## config.mk

```make
export PLATFORM = ihp-sg13g2
export DESIGN_NAME = vga_sync_rx
export DESIGN_NICKNAME = d
export VERILOG_FILES = /design/src/rtl/vga_sync_rx.sv
export SDC_FILE = /design/constraint.sdc
export NUM_CORES = 1
export LEC_CHECK = 0
export BUFFER_PORTS_ARGS = -buffer_cell sg13g2_buf_4
export CAP_MARGIN = 30
export CELL_PAD_IN_SITES_DETAIL_PLACEMENT = 2
export CELL_PAD_IN_SITES_GLOBAL_PLACEMENT = 2
export CORE_MARGIN = 35
export CORE_UTILIZATION = 38
export DETAILED_ROUTE_END_ITERATION = 10
export GPL_TIMING_DRIVEN = 0
export PLACE_DENSITY = 0.86
export REMOVE_ABC_BUFFERS = 1
export SLEW_MARGIN = 20
export SYNTH_ARGS = -nofsm -noshare
export SYNTH_HDL_FRONTEND = slang
export SYNTH_SLANG_ARGS = --single-unit
```

## constraint.sdc

```tcl
create_clock -name clk -period 2 [get_ports clk]
set_input_delay 0.4 -clock clk [delete_from_list [all_inputs] [get_ports clk]]
set_output_delay 0.4 -clock clk [all_outputs]
set_load 0.02 [all_outputs]
```

## src/rtl/vga_sync_rx.sv

```systemverilog
// vga_sync_rx: recovers pixel coordinates from a vga_sync-style stream and tracks sync lock.
// Define VGA_SYNC_RX_ERRCNT_EN to build the saturating sync-error counter behind err_cnt.
module vga_sync_rx #(
  parameter int unsigned H_DISPLAY = 640,
  parameter int unsigned H_FRONT   = 16,
  parameter int unsigned H_RETRACE = 96,
  parameter int unsigned H_BACK    = 48,
  parameter int unsigned V_DISPLAY = 480,
  parameter int unsigned V_FRONT   = 10,
  parameter int unsigned V_RETRACE = 2,
  parameter int unsigned V_BACK    = 33
) (
  input  logic        clk,
  input  logic        reset_n,
  input  logic        p_tick,
  input  logic        hsync,
  input  logic        vsync,
  input  logic [11:0] rgb_in,
  output logic [10:0] pix_x,
  output logic [10:0] pix_y,
  output logic        pix_valid,
  output logic [11:0] rgb_out,
  output logic        locked,
  output logic        sync_err,
  output logic [15:0] frame_cnt,
  output logic [7:0]  err_cnt
);

  localparam int unsigned H_TOTAL = H_DISPLAY + H_FRONT + H_RETRACE + H_BACK;
  localparam int unsigned V_TOTAL = V_DISPLAY + V_FRONT + V_RETRACE + V_BACK;
  localparam int unsigned CW      = 11;
  localparam int unsigned WD_W    = $clog2(2 * H_TOTAL + 1);

  localparam logic [CW-1:0]   H_SYNC_POS = CW'(H_DISPLAY + H_FRONT);
  localparam logic [CW-1:0]   H_LAST     = CW'(H_TOTAL - 1);
  localparam logic [CW-1:0]   V_SYNC_POS = CW'(V_DISPLAY + V_FRONT);
  localparam logic [CW-1:0]   V_LAST     = CW'(V_TOTAL - 1);
  localparam logic [CW-1:0]   H_ACT      = CW'(H_DISPLAY);
  localparam logic [CW-1:0]   V_ACT      = CW'(V_DISPLAY);
  localparam logic [WD_W-1:0] WD_LIMIT   = WD_W'(2 * H_TOTAL);
  localparam logic [WD_W-1:0] WD_LAST    = WD_W'(2 * H_TOTAL - 1);

  typedef enum logic [1:0] {SEARCH, VERIFY, LOCKED} state_e;

  state_e          state_q, state_d;
  logic            hs_q, hs_d, vs_q, vs_d;
  logic [CW-1:0]   hcnt_q, hcnt_d, vcnt_q, vcnt_d;
  logic [WD_W-1:0] wd_q, wd_d;
  logic [CW-1:0]   pix_x_q, pix_x_d, pix_y_q, pix_y_d;
  logic            pix_valid_q, pix_valid_d;
  logic [11:0]     rgb_q, rgb_d;
  logic            locked_q, locked_d;
  logic            sync_err_q, sync_err_d;
  logic [15:0]     frame_cnt_q, frame_cnt_d;

  logic            hs_edge, vs_edge, h_wrap, wd_expire, viol;
  logic [CW-1:0]   vcnt_inc;

  // Edge detection, counters, checks, next state and output staging.
  always_comb begin
    state_d     = state_q;
    hs_d        = hs_q;
    vs_d        = vs_q;
    hcnt_d      = hcnt_q;
    vcnt_d      = vcnt_q;
    wd_d        = wd_q;
    pix_x_d     = pix_x_q;
    pix_y_d     = pix_y_q;
    pix_valid_d = pix_valid_q;
    rgb_d       = rgb_q;
    locked_d    = locked_q;
    frame_cnt_d = frame_cnt_q;
    sync_err_d  = 1'b0;
    hs_edge     = 1'b0;
    vs_edge     = 1'b0;
    h_wrap      = 1'b0;
    wd_expire   = 1'b0;
    viol        = 1'b0;
    vcnt_inc    = vcnt_q;

    if (p_tick) begin
      hs_edge = hs_q & ~hsync;
      vs_edge = vs_q & ~vsync;
      hs_d    = hsync;
      vs_d    = vsync;
      h_wrap  = (hcnt_q == H_LAST) && !hs_edge;
      if (h_wrap) begin
        vcnt_inc = (vcnt_q == V_LAST) ? '0 : vcnt_q + CW'(1);
      end

      // Watchdog saturates at its limit so an expiry is reported only once.
      if (hs_edge) begin
        wd_d = '0;
      end else if (wd_q != WD_LIMIT) begin
        wd_d      = wd_q + WD_W'(1);
        wd_expire = (wd_q == WD_LAST);
      end

      viol = (state_q != SEARCH) &&
             ((hs_edge && (hcnt_q != H_SYNC_POS)) ||
              (vs_edge && (vcnt_inc != V_SYNC_POS)) ||
              wd_expire);

      if (vs_edge) begin
        hcnt_d = CW'(1);
      end else if (hs_edge) begin
        hcnt_d = H_SYNC_POS + CW'(1);
      end else if (h_wrap) begin
        hcnt_d = '0;
      end else begin
        hcnt_d = hcnt_q + CW'(1);
      end
      vcnt_d = vs_edge ? V_SYNC_POS : vcnt_inc;

      pix_x_d = vs_edge ? '0 : (hs_edge ? H_SYNC_POS : hcnt_q);
      pix_y_d = vcnt_q;
      rgb_d   = rgb_in;

      case (state_q)
        SEARCH: if (vs_edge) state_d = VERIFY;
        VERIFY: begin
          if (viol)         state_d = SEARCH;
          else if (vs_edge) state_d = LOCKED;
        end
        LOCKED: begin
          if (viol)         state_d     = SEARCH;
          else if (vs_edge) frame_cnt_d = frame_cnt_q + 16'd1;
        end
        default: state_d = SEARCH;
      endcase

      locked_d    = (state_d == LOCKED);
      pix_valid_d = locked_d && (pix_x_d < H_ACT) && (pix_y_d < V_ACT);
      sync_err_d  = viol;
    end
  end

  always_ff @(posedge clk or negedge reset_n) begin
    if (!reset_n) begin
      state_q     <= SEARCH;
      hs_q        <= 1'b1;
      vs_q        <= 1'b1;
      hcnt_q      <= '0;
      vcnt_q      <= '0;
      wd_q        <= '0;
      pix_x_q     <= '0;
      pix_y_q     <= '0;
      pix_valid_q <= 1'b0;
      rgb_q       <= '0;
      locked_q    <= 1'b0;
      sync_err_q  <= 1'b0;
      frame_cnt_q <= '0;
    end else begin
      state_q     <= state_d;
      hs_q        <= hs_d;
      vs_q        <= vs_d;
      hcnt_q      <= hcnt_d;
      vcnt_q      <= vcnt_d;
      wd_q        <= wd_d;
      pix_x_q     <= pix_x_d;
      pix_y_q     <= pix_y_d;
      pix_valid_q <= pix_valid_d;
      rgb_q       <= rgb_d;
      locked_q    <= locked_d;
      sync_err_q  <= sync_err_d;
      frame_cnt_q <= frame_cnt_d;
    end
  end

`ifdef VGA_SYNC_RX_ERRCNT_EN
  logic [7:0] err_cnt_q, err_cnt_d;

  // Counts violations, sticking at 255.
  always_comb begin
    err_cnt_d = err_cnt_q;
    if (viol && (err_cnt_q != 8'hFF)) err_cnt_d = err_cnt_q + 8'd1;
  end

  always_ff @(posedge clk or negedge reset_n) begin
    if (!reset_n) err_cnt_q <= '0;
    else          err_cnt_q <= err_cnt_d;
  end

  assign err_cnt = err_cnt_q;
`else
  assign err_cnt = 8'd0;
`endif

  assign pix_x     = pix_x_q;
  assign pix_y     = pix_y_q;
  assign pix_valid = pix_valid_q;
  assign rgb_out   = rgb_q;
  assign locked    = locked_q;
  assign sync_err  = sync_err_q;
  assign frame_cnt = frame_cnt_q;

endmodule

```

==> results of run 1 <==
## layout make-up
| type | count | area, µm² |
|---|---|---|
| Clock buffer | 17 | 749.3 |
| Clock inverter | 7 | 38.10 |
| Fill cell | 1257 | 10590 |
| Inverter | 22 | 119.8 |
| Multi-Input combinational cell | 300 | 3126 |
| Sequential cell | 89 | 4362 |
| Tie cell | 8 | 58.06 |
| Timing Repair Buffer | 117 | 1364 |
## stage by stage
step	instance area [µm²]	setup slack [ns]
2_1_floorplan	7648	0.01902
3_3_place_gp	8649	-0.7213
3_5_place_dp	8983	-0.4687
4_1_cts	9807	0.01188
5_1_grt	9818	0.01139
6_report	9818	0.1224
## state kept, by name, summed over array words and instances (netlist names)
signal and cells:
hcnt_q 11, vcnt_q 11, rgb_out 12, pix_y 11, pix_x 11, vs_q 1, wd_q 11, frame_cnt 16
state_q 2, pix_valid 1, sync_err 1, hs_q 1
## logic make-up (layout without fill, tap and decap cells)
| logic type | after synthesis | after routing | share of synthesized area [%] |
|---|---|---|---|
| AND/OR/NAND/NOR | 160 | 160 | 18.18 |
| AO/OA/AOI/OAI | 100 | 100 | 11.88 |
| flip-flops | 89 | 89 | 53.67 |
| buffers and inverters | 68 | 163 | 7.973 |
| multiplexers | 24 | 24 | 5.360 |
| XOR/XNOR | 16 | 16 | 2.859 |
| other | 1 | 8 | 0.08933 |
## power by group
group	switching, µW	total [µW]	internal, µW
Clock	573	1780	1210
Combinational	301	536	235
Sequential	136	2750	2610
Total	1010	5070	4060
## cell usage after synthesis (all sizes together)
library cell	number
a21o	7
a21oi	22
a221oi	2
a22oi	12
and2	8
and3	6
and4	8
buf	46
dfrbpq	89
inv	22
mux2	24
nand2	45
nand2b	5
nand3	25
nand3b	4
nand4	10
nor2	22
nor2b	1
nor3	12
nor4	9
o21ai	57
or2	4
or4	1
tielo	1
xnor2	16
## cells in the final DEF, fill, tap and decap left out, types with 7 or more instances in the layout
master and instances:
nor4_1 7, a21oi_1 22, a21o_1 7, nand3_1 25, o21ai_1 57, nand2_1 44
xnor2_1 16, dfrbpq_1 88, a22oi_1 12, inv_1 29, nor2_1 21, nand4_1 10
buf_1 43, and2_1 8, buf_16 16, buf_4 70, tielo 8, mux2_1 24
nor3_1 11
## metal layers
metal	wire length [µm]	GRT usage, %	part of all wire, %	up-vias
Metal3	9058	9.164	44	54
Metal1	-	-	-	1857
Metal4	317	0.09058	1.5	0
Metal5	0	0	0	-
Metal2	11110	14.51	54	1874
## path summary, 6_finish.rpt
| path | end | from | slack [ns] | depth (start not counted) |
|---|---|---|---|---|
| worst max-delay path | frame_cnt[6]$_DFFE_PN0P_ | hcnt_q[9]$_DFFE_PN0P_ | 0.12 | 9 |
| worst min-delay path | vs_q$_DFFE_PN1P_ | vsync | 0.26 | 2 |
| worst max register to register | frame_cnt[6]$_DFFE_PN0P_ | hcnt_q[9]$_DFFE_PN0P_ | 0.12 | 9 |
| worst min register to register | frame_cnt[15]$_DFFE_PN0P_ | frame_cnt[15]$_DFFE_PN0P_ | 0.29 | 1 |
| max in group asynchronous | frame_cnt[4]$_DFFE_PN0P_ | reset_n | 0.94 | 4 |
| min in group asynchronous | frame_cnt[8]$_DFFE_PN0P_ | reset_n | 0.46 | 2 |
## critical path: stages, from the launching register on
cell and delay [ns]:
dfrbpq_1 0.26, nor2b_2 0.17, nand3_1 0.24, nor2_2 0.14, mux2_1 0.21, nor4_2 0.13
buf_4 0.15, buf_2 0.15, nand4_1 0.17, xnor2_1 0.14
## repair_timing
| item | 4_1_cts | 5_1_grt |
|---|---|---|
| pin swaps | 2 | 3 |
| setup buffers | 2 | 1 |
| endpoints found under the setup margin | 12 | 8 |
| resized for setup | 7 | 3 |
==> impl_metrics.tcl, run 1 <==
set metrics [dict create \
    status "finished with violations" \
    violations "fanout limit" \
    yosys_register_bits 89 \
    worst_hold_slack_ns 0.2562 \
    yosysTopAreaCell "dfrbpq_1" \
    max_cap_violations 0 \
    routed_wl_mm 20.48 \
    clkTransAtPathRegs_ns 0.03 \
    syn_area_per_cell_um2 17.74 \
    synth.distinct_cells 34 \
    netlist_area_um2 8125 \
    end_kind "flip-flop" \
    die_area_um2 46750 \
    seq_area_frac_synth_pct 53.67 \
    power_density_nw_per_um2 516.0 \
    area_growth_pct 20.84 \
    cts_made_buffers 17 \
    min_period_over_period_pct 93.88 \
    worstPathMaxFanout 8 \
    port_buffers 69 \
    drt_iter0_markers 185 \
    min_period_ns 1.878 \
    nWellTaps 0 \
    ys_warn_count 1 \
    leakagePower_uw 0.7209 \
    first_global_vias 4145 \
    placedCellCount 534 \
    hp-class "primary input to flip-flop" \
    initial_utilization_pct 39.81 \
    die_h_um 216.2 \
    synth.area.top_cells "dfrbpq_1 (54%), o21ai_1 (6.4%), mux2_1 (5.4%), nand2_1 (3.9%), xnor2_1 (2.9%)" \
    finalSetupTns_ns 0 \
    wl_per_cell_um 36.58 \
    hold_violations 0 \
    rsz0062_at_grt "false" \
    worstMarginPinSlew_ns 0.3338 \
    cts-root-buf "buf_8" \
    clock_latency_ns 0.31 \
    hpwl_mm 15.28 \
    finClkSkew_ns 0.01922 \
    drv_fanout 1 \
    core_area_um2 20410 \
    finalSetupViolCount 0 \
    diodes 0 \
    grtUsageTotal_pct 5.804 \
    ant_nets 0 \
    cp.required_ns 2.18 \
    cp-start-kind "flip-flop" \
    max-vdd-ir-drop_v 0.009790 \
    crit_arrival_ns 2.05 \
    p_total_uw 5066 \
    fin_nets 572 \
    die_x_um 216.2 \
    antenna_found_initial 0 \
    layout.cells.non_filler 560 \
    path_class "flip-flop to flip-flop" \
    hold_buffers 0 \
    cts_tree "done" \
    viasPerCell 6.759 \
    dr.pass1.iters 4 \
    fmaxAchievable_ghz 0.5326 \
    grt_pass1_wl_mm 31.38 \
    relSlewSlack_pct 86.69 \
    drive_gt1_share_pct 17.86 \
    row_count 37 \
    boundaryPins 78 \
    drc 0 \
    postSynthCellCount 458 \
    grt_remaining_overflow 0 \
    synth_top_area_share_pct 53.67 \
    clock_sinks 89 \
    slew_viol_final 0 \
    grt_max_degree 17 \
    num_vias 3785 \
    utilization_pct 48.11 \
    htreeDepth 4 \
    clk_path_buf_depth 2 \
    gp_congestion 0.5502 \
]
Power figures use the tool's default switching activity.
==> inputs of run 2 (changes only) <==
--- a/config.mk
+++ b/config.mk
@@ -9,6 +9,7 @@
 export CAP_MARGIN = 30
 export CELL_PAD_IN_SITES_DETAIL_PLACEMENT = 2
 export CELL_PAD_IN_SITES_GLOBAL_PLACEMENT = 2
+export CORE_ASPECT_RATIO = 1.25
 export CORE_MARGIN = 35
 export CORE_UTILIZATION = 38
 export DETAILED_ROUTE_END_ITERATION = 10
==> run 2 against run 1 <==
Compared with the run above:
- the run still ends with fanout limit unresolved
- setup slack worse by 0.064 ns
- combinational power rose by 4%
- sequential share of layout area is 0.27 points lower
- hold slack improved by 0.0041 ns
- register-to-register slack barely moved
- total power rose by 0.48%
- critical endpoint is now frame_cnt[15]$_DFFE_PN0P_
- largest cell class unchanged
==> impl_metrics.tcl, run 2 (same netlist as run 1, synthesis figures left out) <==
set metrics [dict create \
    p_total_uw 5091 \
    drt_iter0_markers 137 \
    fmaxAchievable_ghz 0.5150 \
    post-route-cell-area_um2 9874 \
    end_kind "flip-flop" \
    max_cap_violations 0 \
    cp.required_ns 2.16 \
    drc 0 \
    ant_nets 0 \
    worst_hold_slack_ns 0.2604 \
    hold_violations 0 \
    cp-start-kind "primary input" \
    die_x_um 200.8 \
    area_growth_pct 21.53 \
    cp_common_cell "buf_4" \
    power_density_nw_per_um2 515.6 \
    mostFrequentLayoutCells "dfrbpq_1 (89), buf_4 (73), o21ai_1 (57)" \
    internal_power_uw 4064 \
    cts-root-buf "buf_8" \
    clock_latency_ns 0.29 \
    hpwl_mm 15.17 \
    cts_made_buffers 17 \
    slowest_delay_ns 0.23 \
    initial_utilization_pct 39.20 \
    worstPathMaxFanout 8 \
    drv_fanout 1 \
    hp-class "primary input to flip-flop" \
    startpoint "p_tick" \
    cts_tree "done" \
    routed_wl_mm 21.29 \
    antenna_found_initial 0 \
    min_period_over_period_pct 97.10 \
    grtUsageTotal_pct 5.929 \
    gp_congestion 0.5387 \
    placedCellCount 536 \
    diodes 0 \
    finalSetupViolCount 0 \
    grt_remaining_overflow 0 \
    grt_pass1_wl_mm 31.20 \
    worstMarginPinSlew_ns 0.3487 \
    layout.cells.non_filler 565 \
    core_area_um2 20730 \
    crit_path_top_delay_cell "and4_1" \
    clk_path_buf_depth 2 \
    dp_slack_ns -0.8278 \
    htreeDepth 4 \
    nWellTaps 0 \
    cp_cell_sequence "buf_4, buf_4, inv_2, buf_1, buf_4, nor4_2, and2_2, buf_2, and4_1, and2_1, nand4_1, xnor2_1" \
    status "finished with violations" \
    r2r_start "hcnt_q[0]$_DFFE_PN0P_" \
    p_sw_uw 1026 \
    drive_gt1_share_pct 18.23 \
    finalWorstSetupSlack_ns 0.05809 \
    clkTransAtPathRegs_ns 0.03 \
    dr.pass1.iters 4 \
    finClkSkew_ns 0.006490 \
    p_seq_share_pct 54.1 \
    largest_register_ffs 16 \
    first_global_vias 3979 \
    slew_viol_final 0 \
    max-vdd-ir-drop_v 0.005618 \
    boundaryPins 78 \
    p_sw_share_pct 20.16 \
    final_common_cell "dfrbpq_1" \
    crit_arrival_ns 2.11 \
    die_area_um2 46880 \
    fin_nets 577 \
    viasPerCell 6.773 \
    num_vias 3827 \
    min_from "hsync" \
    placed_area_um2 8998 \
    wl_per_cell_um 37.69 \
    relSlewSlack_pct 86.09 \
    leakagePower_uw 0.7364 \
    power_frac_comb_pct 10.9 \
    grt_max_degree 17 \
    clock_sinks 89 \
    clkPwrFrac_pct 35.0 \
    die_h_um 233.5 \
    port_buffers 69 \
    row_count 42 \
    min_period_ns 1.942 \
    violations "fanout limit" \
    path_class "primary input to flip-flop" \
]
## run 2: cell type report
cell class                 instances  area (µm²)
clock buffer                      17       749.3
clock inverter                     7       38.10
fill                            1294       10850
inverter                          22       121.6
multi-input combinational        300        3124
sequential                        89        4360
tie                                8       58.06
timing repair buffer             122        1422
## run 2: worst max-delay path, delay by kind of cell
family	cells	cell delay (ns)
xor+xnor	1	0.13
simple gates	5	0.86
buf+inv	6	0.71
## run 2: power groups by stage
| stage | combinational, µW | clock (µW) | sequential [µW] |
|---|---|---|---|
| after detailed placement | 531 | 0 | 2770 |
| final | 555 | 1780 | 2750 |
| after global routing | 611 | 1880 | 2770 |
| after global placement | 475 | 0 | 2750 |
| after floorplan | 217 | 0 | 2770 |
| after CTS | 545 | 1800 | 2750 |
## run 2: path summary, 6_finish.rpt
check,endpoint,slack [ns],depth (start not counted)
setup / recovery,frame_cnt[15]$_DFFE_PN0P_,0.06,12
hold reg to reg,frame_cnt[6]$_DFFE_PN0P_,0.30,1
max in group asynchronous,frame_cnt[5]$_DFFE_PN0P_,0.92,4
setup reg to reg,pix_valid$_DFFE_PN0P_,0.12,9
min in group asynchronous,frame_cnt[6]$_DFFE_PN0P_,0.47,2
hold / removal,hs_q$_DFFE_PN1P_,0.26,2
## run 2: through the flow
step           setup TNS, ns  utilization [%]
6_report                   0            47.64
2_1_floorplan              0                -
4_1_cts                    0            47.35
3_3_place_gp          -13.37            41.73
3_5_place_dp          -10.32            43.41
5_1_grt             -0.02097            47.64
## run 2: what timing repair did
action / CTS / global route
pin swaps: 4 / 1
endpoints found under the setup margin: 18 / 10
resized for setup: 9 / 4
setup buffers: 3 / 5
hold buffers: 0 / 0
## run 2: metal layers
| layer | wire length [µm] | share of wire [%] | global-route usage [%] | up-vias |
|---|---|---|---|---|
| Metal5 | 13 | 0.061 | 0 | - |
| Metal4 | 348 | 1.6 | 0 | 3 |
| Metal3 | 8657 | 41 | 8.353 | 57 |
| Metal2 | 12280 | 58 | 16.11 | 1905 |
| Metal1 | - | - | - | 1862 |
==> inputs of run 3 (changes only) <==
--- a/config.mk
+++ b/config.mk
@@ -15,7 +15,6 @@
 export DETAILED_ROUTE_END_ITERATION = 10
 export GPL_TIMING_DRIVEN = 0
 export PLACE_DENSITY = 0.86
-export REMOVE_ABC_BUFFERS = 1
 export SLEW_MARGIN = 20
 export SYNTH_ARGS = -nofsm -noshare
 export SYNTH_HDL_FRONTEND = slang
==> run 3 against run 2 <==
Compared with the run above:
- the run still ends with fanout limit unresolved
- sequential cell count unchanged
- register-to-register slack got worse by 0.12 ns
- design area increased by 6.2%
- hold slack improved by 0.0014 ns
- via count increased by 9.6%
- clock-buffer cell count unchanged
- critical path type is now flip-flop to flip-flop
- critical endpoint is now vcnt_q[2]$_DFFE_PN0P_
- largest power group unchanged
==> impl_metrics.tcl, run 3 (same netlist as run 1, synthesis figures left out) <==
set metrics [dict create \
    die_area_um2 46880 \
    cp_cell_sequence "buf_4, buf_2, nor4_2, nand4_1, buf_1, buf_1, buf_1, buf_1, buf_1, buf_1, buf_1, buf_1, buf_1, nor2_2, nand2b_1, nor3_1, a21oi_1, o21ai_1" \
    drive_gt1_share_pct 19.39 \
    max-vdd-ir-drop_v 0.01228 \
    cts_made_buffers 17 \
    cp-start-kind "flip-flop" \
    max_cap_violations 0 \
    clkPwrFrac_pct 34.1 \
    grtUsageTotal_pct 6.186 \
    finalSetupViolCount 0 \
    cp.required_ns 2.19 \
    p_seq_share_pct 52.0 \
    initial_utilization_pct 39.20 \
    status "finished with violations" \
    die_x_um 200.8 \
    clock_sinks 89 \
    nWellTaps 0 \
    largest_register_ffs 16 \
    boundaryPins 78 \
    crit_family "buffers and inverters" \
    cp_num_buf_inv 11 \
    area_growth_pct 29.10 \
    wl_per_cell_um 38.05 \
    finalSetupTns_ns 0 \
    drv_fanout 1 \
    end_kind "flip-flop" \
    drc 0 \
    power_frac_comb_pct 13.9 \
    clk_path_buf_depth 2 \
    antenna_found_initial 0 \
    internal_power_uw 4177 \
    die_h_um 233.5 \
    route.metal3.wl_mm 9.937 \
    path_class "flip-flop to flip-flop" \
    hpwl_mm 16.40 \
    final_common_cell "buf_1" \
    clkTransAtPathRegs_ns 0.03 \
    clock_latency_ns 0.31 \
    n_fill_cell 1252 \
    crit_arrival_ns 2.18 \
    p_sw_share_pct 20.43 \
    routed_wl_mm 23.56 \
    core_area_um2 20730 \
    hp-class "primary input to flip-flop" \
    slowest_delay_ns 0.20 \
    hold_violations 0 \
    drt-metal2-wl_mm 12.72 \
    row_count 42 \
    utilization_pct 50.60 \
    min_period_over_period_pct 99.87 \
    grt_pass1_wl_mm 32.34 \
    violations "fanout limit" \
    worstMarginPinSlew_ns 0.3799 \
    hold_buffers 0 \
    seqCellArea_um2 4367 \
    ant_nets 0 \
    cts-root-buf "buf_8" \
    multi_input_area_um2 3150 \
    first_global_vias 4171 \
    fmaxAchievable_ghz 0.5007 \
    num_vias 4193 \
    htreeDepth 4 \
    diodes 0 \
    grt_max_degree 17 \
    fin_nets 631 \
    viasPerCell 6.774 \
    relSlewSlack_pct 84.85 \
    power_density_nw_per_um2 500.5 \
    mostFrequentLayoutCells "buf_1 (88), dfrbpq_1 (85), buf_4 (71)" \
    post-route-cell-area_um2 10490 \
    cp_common_cell "buf_1" \
    min_period_ns 1.997 \
    p_sw_uw 1073 \
    placed_area_um2 9424 \
    wl_metal4_um 886 \
    crit_path_top_delay_cell "nand4_1" \
    gp_congestion 0.5410 \
    leakagePower_uw 0.7090 \
    worstPathMaxFanout 8 \
    rrSetupSlack_ns 0.003 \
    grt_remaining_overflow 0 \
    finClkSkew_ns 0.02290 \
    cts_tree "done" \
    slew_viol_final 0 \
    drt_iter0_markers 210 \
    dr.pass1.iters 4 \
    port_buffers 68 \
]
-- run 3: changes by cell type in the layout (fill, tap and decap cells not counted), moves of 2 or more --
cell      change
buf_2         +5
buf_4         -2
nor4_2        +2
buf_8         +5
dfrbpq_2      +4
nor4_1        -2
buf_16        +3
dfrbpq_1      -4
buf_1        +43
-- run 3: final timing paths --
check,start,to,cells after the start
min reg2reg,frame_cnt[15]$_DFFE_PN0P_,frame_cnt[15]$_DFFE_PN0P_,1
max,vcnt_q[0]$_DFFE_PN0P_,vcnt_q[2]$_DFFE_PN0P_,18
max reg2reg,vcnt_q[0]$_DFFE_PN0P_,vcnt_q[2]$_DFFE_PN0P_,18
max in group asynchronous,reset_n,frame_cnt[6]$_DFFE_PN0P_,4
min,hsync,hs_q$_DFFE_PN1P_,2
min in group asynchronous,reset_n,wd_q[3]$_DFFE_PN0P_,2
-- run 3: layout make-up --
| type | count | area share, % |
|---|---|---|
| Timing Repair Buffer | 134 | 14.82 |
| Multi-Input combinational cell | 300 | 30.03 |
| Buffer | 42 | 4.290 |
| Tie cell | 8 | 0.5535 |
| Clock buffer | 17 | 7.144 |
| Inverter | 22 | 1.159 |
| Clock inverter | 7 | 0.3633 |
| Sequential cell | 89 | 41.64 |
-- run 3: per-layer routing --
| layer | up-vias | track usage, % | share of wire, % |
|---|---|---|---|
| Metal5 | - | 0 | 0.047 |
| Metal3 | 115 | 9.510 | 42 |
| Metal1 | 1969 | - | - |
| Metal2 | 2107 | 15.78 | 54 |
| Metal4 | 2 | 0.04630 | 3.8 |
-- run 3: power by group through the flow --
stage | Clock, µW | Sequential (µW) | Combinational (µW)
finish | 1790 | 2730 | 729
global route | 1890 | 2740 | 791
CTS | 1800 | 2720 | 696
detailed placement | 0 | 2730 | 674
global placement | 0 | 2720 | 630
floorplan | 0 | 2750 | 358
-- run 3: through the flow --
step	hold WS (ns)	setup WS, ns	total power (µW)	instances
2_1_floorplan	0.2722	0.3688	3111	465
3_3_place_gp	0.2745	0.1218	3350	533
3_5_place_dp	0.2809	-0.4004	3406	569
4_1_cts	0.2476	0.0002200	5213	597
5_1_grt	0.2298	-0.1001	5425	619
6_report	0.2617	0.002604	5250	619
-- run 3: what timing repair did --
action | in CTS | in global routing
setup buffers | 4 | 26
gates resized for setup | 9 | 12
setup endpoints to repair | 18 | 17
pin swaps | 4 | 10
